<file path="src/rtl/nbbpu_pkg.sv">
// Shared NBBPU register-file types: widths, register count, scoreboard counter width
// and the writeback requester encoding.
package nbbpu_pkg;
  localparam int DATA_WIDTH     = 16;
  localparam int ADDR_WIDTH     = 4;
  localparam int REG_COUNT      = 16;
  localparam int SB_COUNT_WIDTH = 2;

  typedef enum logic {
    REQ_EXEC = 1'b0,
    REQ_LOAD = 1'b1
  } requester_t;
endpackage

</file>
<file path="src/rtl/regfile_writeback_arbiter_if.sv">
// Writeback, reservation, hazard-query and regfile write-port bundle.
// The master side is the pipeline; the slave side is the arbiter.
interface regfile_writeback_arbiter_if;
  import nbbpu_pkg::*;

  logic                  exec_valid;
  logic                  exec_ready;
  logic [ADDR_WIDTH-1:0] exec_address;
  logic [DATA_WIDTH-1:0] exec_data;

  logic                  load_valid;
  logic                  load_ready;
  logic [ADDR_WIDTH-1:0] load_address;
  logic [DATA_WIDTH-1:0] load_data;

  logic                  mark_valid;
  logic                  mark_ready;
  logic [ADDR_WIDTH-1:0] mark_address;

  logic [ADDR_WIDTH-1:0] query_address_1;
  logic [ADDR_WIDTH-1:0] query_address_2;
  logic                  busy_1;
  logic                  busy_2;
  logic                  forward_valid_1;
  logic                  forward_valid_2;
  logic [DATA_WIDTH-1:0] forward_data_1;
  logic [DATA_WIDTH-1:0] forward_data_2;

  logic                  write_enable;
  logic [ADDR_WIDTH-1:0] address_write;
  logic [DATA_WIDTH-1:0] write_data;

  modport master (
    output exec_valid, exec_address, exec_data,
    input  exec_ready,
    output load_valid, load_address, load_data,
    input  load_ready,
    output mark_valid, mark_address,
    input  mark_ready,
    output query_address_1, query_address_2,
    input  busy_1, busy_2, forward_valid_1, forward_valid_2, forward_data_1, forward_data_2,
    input  write_enable, address_write, write_data
  );

  modport slave (
    input  exec_valid, exec_address, exec_data,
    output exec_ready,
    input  load_valid, load_address, load_data,
    output load_ready,
    input  mark_valid, mark_address,
    output mark_ready,
    input  query_address_1, query_address_2,
    output busy_1, busy_2, forward_valid_1, forward_valid_2, forward_data_1, forward_data_2,
    output write_enable, address_write, write_data
  );
endinterface

</file>
<file path="src/rtl/regfile_scoreboard.sv">
// Per-register outstanding-write counters: mark increments, commit decrements, busy lookup.
// Counter updates land at the clock edge; mark_ready stalls a reservation when the counter is full.
module regfile_scoreboard
  import nbbpu_pkg::*;
#(
  parameter int unsigned SB_MAX = 3
) (
  input  logic                  clock,
  input  logic                  reset,
  input  logic                  mark_valid,
  output logic                  mark_ready,
  input  logic [ADDR_WIDTH-1:0] mark_address,
  input  logic                  commit_valid,
  input  logic [ADDR_WIDTH-1:0] commit_address,
  input  logic [ADDR_WIDTH-1:0] query_address_1,
  input  logic [ADDR_WIDTH-1:0] query_address_2,
  input  logic                  hit_1,
  input  logic                  hit_2,
  output logic                  busy_1,
  output logic                  busy_2
);
  localparam logic [SB_COUNT_WIDTH-1:0] COUNT_MAX = SB_COUNT_WIDTH'(SB_MAX);
  localparam logic [SB_COUNT_WIDTH-1:0] COUNT_ONE = SB_COUNT_WIDTH'(1);

  logic [SB_COUNT_WIDTH-1:0] count_q [REG_COUNT];
  logic [SB_COUNT_WIDTH-1:0] count_d [REG_COUNT];
  logic                      mark_accept;
  logic                      commit_same;

  always_comb begin
    commit_same = commit_valid && (commit_address == mark_address);
    mark_ready  = !((count_q[mark_address] == COUNT_MAX) && !commit_same);
    mark_accept = mark_valid && mark_ready;
  end

  // r0 is never reserved, so its counter only ever sees clamped decrements.
  always_comb begin
    for (int i = 0; i < REG_COUNT; i++) begin
      count_d[i] = count_q[i];
      if (mark_accept && (mark_address == ADDR_WIDTH'(i)) && (i != 0)) begin
        if (!(commit_valid && (commit_address == ADDR_WIDTH'(i))))
          count_d[i] = count_q[i] + COUNT_ONE;
      end else if (commit_valid && (commit_address == ADDR_WIDTH'(i)) && (count_q[i] != '0)) begin
        count_d[i] = count_q[i] - COUNT_ONE;
      end
    end
  end

  always_ff @(posedge clock) begin
    for (int i = 0; i < REG_COUNT; i++) begin
      if (reset) count_q[i] <= '0;
      else       count_q[i] <= count_d[i];
    end
  end

  always_ff @(posedge clock) begin
    if (!reset && commit_valid && (commit_address != '0) &&
        !(mark_accept && (mark_address == commit_address)))
      assert (count_q[commit_address] != '0)
        else $error("scoreboard underflow on r%0d", commit_address);
  end

  // A bypass hit on the last outstanding write resolves the hazard this cycle.
  always_comb begin
    busy_1 = (query_address_1 != '0) && (count_q[query_address_1] != '0) &&
             !(hit_1 && (count_q[query_address_1] == COUNT_ONE));
    busy_2 = (query_address_2 != '0) && (count_q[query_address_2] != '0) &&
             !(hit_2 && (count_q[query_address_2] == COUNT_ONE));
  end
endmodule

</file>
<file path="src/rtl/regfile_writeback_arbiter.sv">
// Round-robin arbiter of exec/load writebacks onto the regfile write port, plus RAW scoreboard.
// One cycle accept-to-write; ready only to the granted requester; optional REGFILE_ARB_BYPASS_EN forwarding.
module regfile_writeback_arbiter
  import nbbpu_pkg::*;
#(
  parameter int unsigned SB_MAX = 3
) (
  input  logic                        clock,
  input  logic                        reset,
  regfile_writeback_arbiter_if.slave  bus
);
  requester_t            last_grant_q;
  requester_t            last_grant_d;
  logic                  exec_grant;
  logic                  load_grant;
  logic                  stage_valid;
  logic [ADDR_WIDTH-1:0] stage_address;
  logic [DATA_WIDTH-1:0] stage_data;
  logic                  hit_1;
  logic                  hit_2;

  always_comb begin
    exec_grant   = bus.exec_valid && (!bus.load_valid || (last_grant_q == REQ_LOAD));
    load_grant   = bus.load_valid && !exec_grant;
    last_grant_d = last_grant_q;
    if (exec_grant)      last_grant_d = REQ_EXEC;
    else if (load_grant) last_grant_d = REQ_LOAD;
  end

  assign bus.exec_ready = exec_grant;
  assign bus.load_ready = load_grant;

  always_ff @(posedge clock) begin
    if (reset) last_grant_q <= REQ_LOAD;
    else       last_grant_q <= last_grant_d;
  end

  always_ff @(posedge clock) begin
    if (reset) begin
      stage_valid   <= 1'b0;
      stage_address <= '0;
      stage_data    <= '0;
    end else begin
      stage_valid <= exec_grant || load_grant;
      if (exec_grant) begin
        stage_address <= bus.exec_address;
        stage_data    <= bus.exec_data;
      end else if (load_grant) begin
        stage_address <= bus.load_address;
        stage_data    <= bus.load_data;
      end
    end
  end

  // Writes to r0 still commit to the scoreboard but never reach the regfile.
  assign bus.write_enable  = stage_valid && (stage_address != '0);
  assign bus.address_write = stage_address;
  assign bus.write_data    = stage_data;

  always_comb begin
    hit_1               = 1'b0;
    hit_2               = 1'b0;
    bus.forward_valid_1 = 1'b0;
    bus.forward_valid_2 = 1'b0;
    bus.forward_data_1  = '0;
    bus.forward_data_2  = '0;
`ifdef REGFILE_ARB_BYPASS_EN
    hit_1 = bus.write_enable && (stage_address == bus.query_address_1) && (bus.query_address_1 != '0);
    hit_2 = bus.write_enable && (stage_address == bus.query_address_2) && (bus.query_address_2 != '0);
    bus.forward_valid_1 = hit_1;
    bus.forward_valid_2 = hit_2;
    if (hit_1) bus.forward_data_1 = stage_data;
    if (hit_2) bus.forward_data_2 = stage_data;
`else
    hit_1 = 1'b0;
    hit_2 = 1'b0;
`endif
  end

  regfile_scoreboard #(
    .SB_MAX (SB_MAX)
  ) u_scoreboard (
    .clock           (clock),
    .reset           (reset),
    .mark_valid      (bus.mark_valid),
    .mark_ready      (bus.mark_ready),
    .mark_address    (bus.mark_address),
    .commit_valid    (stage_valid),
    .commit_address  (stage_address),
    .query_address_1 (bus.query_address_1),
    .query_address_2 (bus.query_address_2),
    .hit_1           (hit_1),
    .hit_2           (hit_2),
    .busy_1          (bus.busy_1),
    .busy_2          (bus.busy_2)
  );
endmodule

</file>
<file path="src/flat_wrapper.sv">
// flat-port wrapper written by rule: the top's interface ports become plain ports
module regfile_writeback_arbiter_flat import nbbpu_pkg::*;
#(
  parameter int unsigned SB_MAX = 3
)
  (clock, reset, bus_exec_valid, bus_exec_address, bus_exec_data, bus_exec_ready, bus_load_valid, bus_load_address, bus_load_data, bus_load_ready, bus_mark_valid, bus_mark_address, bus_mark_ready, bus_query_address_1, bus_query_address_2, bus_busy_1, bus_busy_2, bus_forward_valid_1, bus_forward_valid_2, bus_forward_data_1, bus_forward_data_2, bus_write_enable, bus_address_write, bus_write_data);
  regfile_writeback_arbiter_if bus_i ();
  input  logic clock;
  input  logic reset;
  input wire logic [$bits(bus_i.exec_valid)-1:0] bus_exec_valid;
  input wire logic [$bits(bus_i.exec_address)-1:0] bus_exec_address;
  input wire logic [$bits(bus_i.exec_data)-1:0] bus_exec_data;
  output wire logic [$bits(bus_i.exec_ready)-1:0] bus_exec_ready;
  input wire logic [$bits(bus_i.load_valid)-1:0] bus_load_valid;
  input wire logic [$bits(bus_i.load_address)-1:0] bus_load_address;
  input wire logic [$bits(bus_i.load_data)-1:0] bus_load_data;
  output wire logic [$bits(bus_i.load_ready)-1:0] bus_load_ready;
  input wire logic [$bits(bus_i.mark_valid)-1:0] bus_mark_valid;
  input wire logic [$bits(bus_i.mark_address)-1:0] bus_mark_address;
  output wire logic [$bits(bus_i.mark_ready)-1:0] bus_mark_ready;
  input wire logic [$bits(bus_i.query_address_1)-1:0] bus_query_address_1;
  input wire logic [$bits(bus_i.query_address_2)-1:0] bus_query_address_2;
  output wire logic [$bits(bus_i.busy_1)-1:0] bus_busy_1;
  output wire logic [$bits(bus_i.busy_2)-1:0] bus_busy_2;
  output wire logic [$bits(bus_i.forward_valid_1)-1:0] bus_forward_valid_1;
  output wire logic [$bits(bus_i.forward_valid_2)-1:0] bus_forward_valid_2;
  output wire logic [$bits(bus_i.forward_data_1)-1:0] bus_forward_data_1;
  output wire logic [$bits(bus_i.forward_data_2)-1:0] bus_forward_data_2;
  output wire logic [$bits(bus_i.write_enable)-1:0] bus_write_enable;
  output wire logic [$bits(bus_i.address_write)-1:0] bus_address_write;
  output wire logic [$bits(bus_i.write_data)-1:0] bus_write_data;
  assign bus_i.exec_valid = bus_exec_valid;
  assign bus_i.exec_address = bus_exec_address;
  assign bus_i.exec_data = bus_exec_data;
  assign bus_exec_ready = bus_i.exec_ready;
  assign bus_i.load_valid = bus_load_valid;
  assign bus_i.load_address = bus_load_address;
  assign bus_i.load_data = bus_load_data;
  assign bus_load_ready = bus_i.load_ready;
  assign bus_i.mark_valid = bus_mark_valid;
  assign bus_i.mark_address = bus_mark_address;
  assign bus_mark_ready = bus_i.mark_ready;
  assign bus_i.query_address_1 = bus_query_address_1;
  assign bus_i.query_address_2 = bus_query_address_2;
  assign bus_busy_1 = bus_i.busy_1;
  assign bus_busy_2 = bus_i.busy_2;
  assign bus_forward_valid_1 = bus_i.forward_valid_1;
  assign bus_forward_valid_2 = bus_i.forward_valid_2;
  assign bus_forward_data_1 = bus_i.forward_data_1;
  assign bus_forward_data_2 = bus_i.forward_data_2;
  assign bus_write_enable = bus_i.write_enable;
  assign bus_address_write = bus_i.address_write;
  assign bus_write_data = bus_i.write_data;
  regfile_writeback_arbiter #(.SB_MAX(SB_MAX)) u_core (.clock(clock), .reset(reset), .bus(bus_i));
endmodule
</file>
<file path="config.mk">
export PLATFORM = ihp-sg13g2
export DESIGN_NAME = regfile_writeback_arbiter_flat
export DESIGN_NICKNAME = d
export VERILOG_FILES = /design/src/rtl/nbbpu_pkg.sv /design/src/rtl/regfile_writeback_arbiter_if.sv /design/src/rtl/regfile_scoreboard.sv /design/src/rtl/regfile_writeback_arbiter.sv /design/src/flat_wrapper.sv
export SDC_FILE = /design/constraint.sdc
export NUM_CORES = 1
export LEC_CHECK = 0
export BUFFER_PORTS_ARGS = -buffer_cell sg13g2_buf_2
export CAP_MARGIN = 40
export CELL_PAD_IN_SITES_DETAIL_PLACEMENT = 1
export CELL_PAD_IN_SITES_GLOBAL_PLACEMENT = 1
export CORE_MARGIN = 24
export CORE_UTILIZATION = 45
export DETAILED_ROUTE_END_ITERATION = 10
export GPL_TIMING_DRIVEN = 0
export HOLD_SLACK_MARGIN = 0.08
export PLACE_DENSITY = 0.95
export SYNTH_ARGS = -nofsm -noshare
export SYNTH_HDL_FRONTEND = slang
export SYNTH_SLANG_ARGS = --single-unit
export TNS_END_PERCENT = 20
</file>
<file path="constraint.sdc">
create_clock -name clock -period 3.7 [get_ports clock]
set_input_delay 0.185 -clock clock [delete_from_list [all_inputs] [get_ports clock]]
set_output_delay 0.185 -clock clock [all_outputs]
set_load 0.01 [all_outputs]
</file>
==> qor.csv, run 1 <==
stage,metric,value,unit
die,core_area,15900,sq um
drt,dr_wl_metal3,8.84,mm
die,rows,33,
critical_path,endpoint_kind,output pin,
drt,antenna_left,0,
sta,tns,0,ns
drt,avgViaCountPerCell,5.98,
critical_path,crit_type,input pin to output pin,
sta,maxSlewHeadroom,86.3,%
critical_path,start_kind,input pin,
pwr,p_per_area,140,nW/um^2
drt,route.metal4.wl,1.33,mm
clocking,cts_sinks,54,
critical_path,max_stage_delay,0.18,ns
clocking,clockRootBuffer,buf_4,
clocking,cts_buffer_depth,2,
clocking,clock_latency,0.25,ns
global_routing,grt_pass1_vias,4309,
synthesis,syn_inst,526,
finish,nets,774,
sta,period_minus_slack,1.71,ns
sta,fmax,0.584,GHz
global_routing,antenna_found_initial,0,
global_routing,grt_first_pass_wirelength,32.1,mm
placement,io_buffers,77,
sta,rsz0062_at_grt,false,
die,tap_cells,0,
synthesis,yosys-top-cells-count,"buf_1 (55), dfrbpq_1 (54), a21oi_1 (49)",
drt,metal2_length,11.0,mm
sta,skew,0.00912,ns
die,die_w,175,microns
finish,antennaDiodeCount,0,
pwr,peakVddDrop,0.00211,V
drt,drt-initial-drc-count,277,
critical_path,critPathMaxFanout,8,
die,die-area,30800,sq um
critical_path,cp_top_family,buffers and inverters,
critical_path,cp.required,3.51,ns
finish,utilization,56.1,%
status,status,completed,
pwr,leakage,394,nW
global_routing,grt-ovfl-total,0,
placement,hpwl,18.0,mm
critical_path,worstPathCellList,"buf_16, buf_1, buf_2, buf_1, nand3_1, and2_1, a221oi_1, buf_2, a22oi_1, buf_2",
clocking,htree_levels,3,
drt,routedWlPerCell,29.5,microns
die,die_h,175,microns
hold_path,hold_class,input pin to flip-flop,
synthesis,synth_seq_cells,54,
drt,drc,0,
flow_run,maxCapViolCount,0,
placement,dpl.cell_count,706,
sta,tightest_slew,0.343,ns
critical_path,worst_path_max_delay_cell,buf_1,
global_routing,grtUsageTotal,9.35,%
sta,finalHoldViolCount,0,
synthesis,synth_top_area_cell,dfrbpq_1,
synthesis,yosys_warnings,1,
synthesis,ys_types,32,
die,start_util,46.1,%
finish,layout.cells.non_filler,717,
pwr,power,1.25,mW
die,ios,117,
sta,slew_violations,0,
global_routing,grt_max_degree,9,
finish,drive_gt1_share,13.9,%
finish,area.growth.synth_to_final,21.7,%
synthesis,synth_top_area_share,36.2,%
synthesis,synth.area.top_cells,"dfrbpq_1 (36%), a21oi_1 (6.1%), buf_1 (5.5%)",
clocking,postCtsHoldBufs,0,
drt,num_vias,4290,
critical_path,cp_data_arrival_time,1.53,ns
placement,gp_congestion,0.555,
synthesis,yosysSeqAreaShare,36.2,%
clocking,cts.repair.resized,0,
critical_path,worst_path_most_repeated_cell,buf_2,
drt,dr.pass1.iters,4,
sta,drv_fanout,0,
synthesis,synthesis.area,7310,sq um
clocking,numCtsBuffers,9,
critical_path,cp_num_buf_inv,6,
synthesis,synth_most_common_cell,buf_1,
clocking,cts_tree,done,
sta,finalSetupViolCount,0,
clocking,cts_setup_buffers,0,
clocking,path_clk_slew,0.05,ns
drt,wl,21.2,mm
synthesis,synth.avg_cell_area,13.9,sq um
sta,fin_crit_sh,46.3,%
synthesis,synth-main-ff-cell,dfrbpq_1,
==> cell usage in the layout (no fill, tap or decap), types with 10 or more instances in the layout <==
master	Yosys	final
buf_2	3	80
buf_1	55	72
dfrbpq_1	54	54
tiehi	1	54
a21oi_1	49	49
inv_1	44	46
nor3_1	38	38
o21ai_1	35	35
tielo	1	34
nor2_1	32	32
nand3_1	30	30
nand2b_1	27	27
nand2_1	25	25
a22oi_1	21	21
mux2_1	21	21
or2_1	16	16
nand4_1	14	14
buf_4	1	10
==> per-layer routing <==
metal   vias up  part of all wire (%)  global-route usage, %
Metal1     2145                     -                      -
Metal2     1938                    52                   24.4
Metal3      203                    42                   13.5
Metal4        4                   6.3                  0.847
Metal5        -                  0.13                      0
==> power by group <==
part           total [mW]  switching, mW  internal, mW
clock network       0.221          0.129        0.0914
logic               0.204          0.112        0.0919
registers           0.821         0.0105         0.810
total                1.25          0.252         0.993
==> cell families (layout without fill, tap and decap cells) <==
logic type / count (synthesis) / after routing / synth area share [%]
mux: 28 / 28 / 8.86
simple gates: 219 / 219 / 27.6
other cells: 2 / 88 / 0.199
buf+inv: 109 / 214 / 11.8
xor+xnor: 5 / 5 / 0.993
flops: 54 / 54 / 36.2
compound gates: 109 / 109 / 14.3
==> through the flow <==
stage | area [sq um] | setup WS [ns] | hold slack [ns]
after floorplan | 7940 | 2.40 | 0.259
after global placement | 8630 | 2.24 | 0.273
after detailed placement | 8760 | 1.90 | 0.277
after CTS | 8900 | 1.97 | 0.205
after global routing | 8900 | 1.81 | 0.202
final | 8900 | 1.99 | 0.209
==> path summary, 6_finish.rpt <==
check / slack, ns / startpoint / endpoint / cells after the start
worst max-delay path: 1.99 / bus_mark_address[1] / bus_mark_ready / 10
worst min-delay path: 0.21 / bus_load_valid / u_core.last_grant_q / 3
worst max register to register: 2.01 / u_core.bus.address_write[3] / u_core.u_scoreboard.count_q[3][1] / 9
worst min register to register: 0.30 / u_core.u_scoreboard.count_q[0][1] / u_core.u_scoreboard.count_q[0][1] / 2
==> worst register-to-register path, delay by kind of cell, from the launching register on <==
kind | cells | stage delay, ns
buffers and inverters | 3 | 0.35
AO/OA/AOI/OAI | 1 | 0.13
XOR/XNOR | 1 | 0.15
flip-flops | 1 | 0.23
AND/OR/NAND/NOR | 4 | 0.70
==> flip-flops by register name, summed over array words and instances (netlist names) <==
name / flops
u_core.u_scoreboard.count_q: 32
u_core.bus.write_data: 16
u_core.bus.address_write: 4
u_core.last_grant_q: 1
u_core.stage_valid: 1
==> final cells by class <==
cell class                      count  area [sq um]
Buffer                             65           626
Clock buffer                        9           131
Clock inverter                      2          10.9
Fill cell                        1177          6970
Inverter                           44           240
Multi-Input combinational cell    361          3790
Sequential cell                    54          2650
Tie cell                           88           639
Timing Repair Buffer               94           822
(Power assumes the default switching activity.)
==> run 2: changes to the inputs <==
CORE_UTILIZATION = 42   (was 45)
PLACE_DENSITY = 0.92   (was 0.95)
clock period = 1.6 ns   (was 3.7 ns; I/O delays follow)
==> qor.csv, run 2 (synthesis gave the netlist of run 1 again) <==
stage,metric,value,unit,change
placement,placed_area,8760,sq um,unchanged
finish,antennaDiodeCount,0,,unchanged
critical_path,worstPathCellList,"buf_16, buf_8, xnor2_1, buf_1, nand4_1, buf_1, nand3b_1, and4_1, a21oi_1, nand2b_1",,
critical_path,ff2ff_path_depth,10,,+1
drt,drt-initial-drc-count,305,,+10%
sta,maxSlewHeadroom,86.8,%,+0.51 points
status,status,completed,,
critical_path,worstReg2RegEnd,u_core.u_scoreboard.count_q[14][0],,
sta,slew_violations,0,,unchanged
hold_path,hold_depth,3,,unchanged
flow_run,maxCapViolCount,0,,unchanged
clocking,clock_latency,0.25,ns,about the same
pwr,p_per_area,324,nW/um^2,+130%
hold_path,hold_class,input pin to flip-flop,,
critical_path,reg2reg_slack,0.14,ns,-1.87 ns
die,die_h,180,microns,+2.6%
finish,final_cell_mix,"buf_2 (83), buf_1 (72), tiehi (54)",,
sta,period_minus_slack,1.46,ns,
drt,avgViaCountPerCell,6.05,,+1.1%
pwr,power,2.90,mW,+130%
hold_path,min_from,bus_load_valid,,
sta,rsz0062_at_grt,false,,
die,tap_cells,0,,unchanged
placement,hpwl,17.5,mm,-2.8%
sta,fmax,0.685,GHz,
pwr,peakVddDrop,0.00918,V,+340%
drt,antenna_left,0,,unchanged
critical_path,start_kind,flip-flop,,
die,rows,34,,+3.0%
placement,gp_congestion,0.569,,+2.7%
drt,dr.pass1.iters,4,,unchanged
sta,fin_crit_sh,91.3,%,
critical_path,worst_path_max_delay_cell,dfrbpq_2,,
drt,drc,0,,unchanged
clocking,numCtsBuffers,9,,unchanged
critical_path,cp.required,1.72,ns,-1.79 ns
clocking,path_clk_slew,0.05,ns,about the same
finish,drive_gt1_share,14.6,%,+0.62 points
sta,skew,0.0157,ns,+0.00662 ns
finish,top_register,u_core.u_scoreboard.count_q,,
clocking,cts_tree,done,,
critical_path,crit_type,flip-flop to flip-flop,,
global_routing,antenna_found_initial,0,,unchanged
sta,finalSetupViolCount,0,,unchanged
finish,final_common_cell,buf_2,,
clocking,clockRootBuffer,buf_4,,
critical_path,r2r-start,u_core.bus.address_write[3],,
die,ios,117,,unchanged
global_routing,grt_max_degree,9,,unchanged
drt,wl,20.9,mm,-1.1%
clocking,cts_buffer_depth,2,,unchanged
sta,finalHoldViolCount,0,,unchanged
critical_path,worst_path_most_repeated_cell,buf_1,,
finish,nets,778,,+0.52%
global_routing,grt_pass1_vias,4356,,+1.1%
finish,area.growth.synth_to_final,22.4,%,
sta,tightest_slew,0.330,ns,-0.0128 ns
placement,io_buffers,77,,unchanged
pwr,leakage,455,nW,+15%
global_routing,grt_first_pass_wirelength,31.6,mm,-1.7%
die,core_area,16900,sq um,+6.5%
sta,tns,0,ns,unchanged
hold_path,min_to,u_core.last_grant_q,,
die,die-area,32400,sq um,+5.2%
finish,stdcell_area,8950,sq um,+0.59%
critical_path,endpoint_kind,flip-flop,,
finish,largest_reg_flops,32,,unchanged
drt,routedWlPerCell,29.0,microns,-1.6%
global_routing,grt-ovfl-total,0,,unchanged
die,start_util,43.3,%,-2.8 points
finish,utilization,53.0,%,-3.1 points
critical_path,critPathMaxFanout,8,,unchanged
clocking,cts_sinks,54,,unchanged
die,die_w,180,microns,+2.6%
critical_path,max_stage_delay,0.21,ns,+0.03 ns
critical_path,cp_data_arrival_time,1.58,ns,+0.05 ns
drt,num_vias,4360,,+1.6%
clocking,htree_levels,3,,unchanged
global_routing,grtUsageTotal,8.78,%,-0.57 points
clocking,postCtsHoldBufs,0,,unchanged
sta,drv_fanout,0,,unchanged
==> run 2: cell count changes in the layout (fill, tap and decap cells not counted) <==
cell | previous run | this run
dfrbpq_2 | 0 | 1
buf_8 | 4 | 5
dfrbpq_1 | 54 | 53
buf_2 | 80 | 83
==> run 2: critical path: cells and delay by family (launching register included) <==
family | cells | cell delay, ns
AND/OR/NAND/NOR | 4 | 0.51
buffers and inverters | 4 | 0.43
flip-flops | 1 | 0.21
XOR/XNOR | 1 | 0.11
AO/OA/AOI/OAI | 1 | 0.06
==> run 2: layout make-up <==
class / count / area (sq um)
Clock buffer: 9 / 131
Inverter: 44 / 240
Fill cell: 1279 / 7950
Multi-Input combinational cell: 361 / 3790
Clock inverter: 2 / 10.9
Tie cell: 88 / 639
Sequential cell: 54 / 2650
Buffer: 65 / 626
Timing Repair Buffer: 98 / 873
==> run 2: metrics by stage <==
stage / hold WS [ns] / worst slack (ns) / instances
final: 0.0946 / 0.139 / 721
after global routing: 0.0863 / 0.00432 / 721
after CTS: 0.0855 / 0.00242 / 720
after detailed placement: 0.305 / -0.170 / 706
after global placement: 0.270 / 0.163 / 689
after floorplan: 0.220 / 0.304 / 612
==> run 2: per-layer routing <==
metal,vias to the layer above,GRT usage [%],wire [microns]
Metal1,2157,-,-
Metal2,2016,22.5,10800
Metal3,185,13.5,9160
Metal4,2,0.255,986
Metal5,-,0,2
==> run 2: power by group <==
group          switching [mW]  internal, mW
Sequential             0.0237          1.87
Clock                   0.314         0.212
Combinational           0.260         0.217
Total                   0.598          2.30
==> run 2: how the worst max path moves through the flow <==
stage | cells past startpoint | startpoint | to
final | 10 | u_core.bus.address_write[3] | u_core.u_scoreboard.count_q[14][0]
after floorplan | 8 | u_core.bus.address_write[3] | u_core.u_scoreboard.count_q[2][0]
after CTS | 10 | u_core.bus.address_write[3] | u_core.u_scoreboard.count_q[2][0]
after global placement | 8 | u_core.bus.address_write[3] | u_core.u_scoreboard.count_q[3][0]
after global routing | 10 | u_core.bus.address_write[3] | u_core.u_scoreboard.count_q[2][0]
after detailed placement | 9 | u_core.bus.address_write[3] | u_core.u_scoreboard.count_q[3][0]
==> run 2: repair_timing <==
| item | in CTS | in global routing |
|---|---|---|
| pin swaps | 4 | 4 |
| setup buffers | 3 | 1 |
| endpoints found under the setup margin | 8 | 10 |
| resized for setup | 1 | 4 |
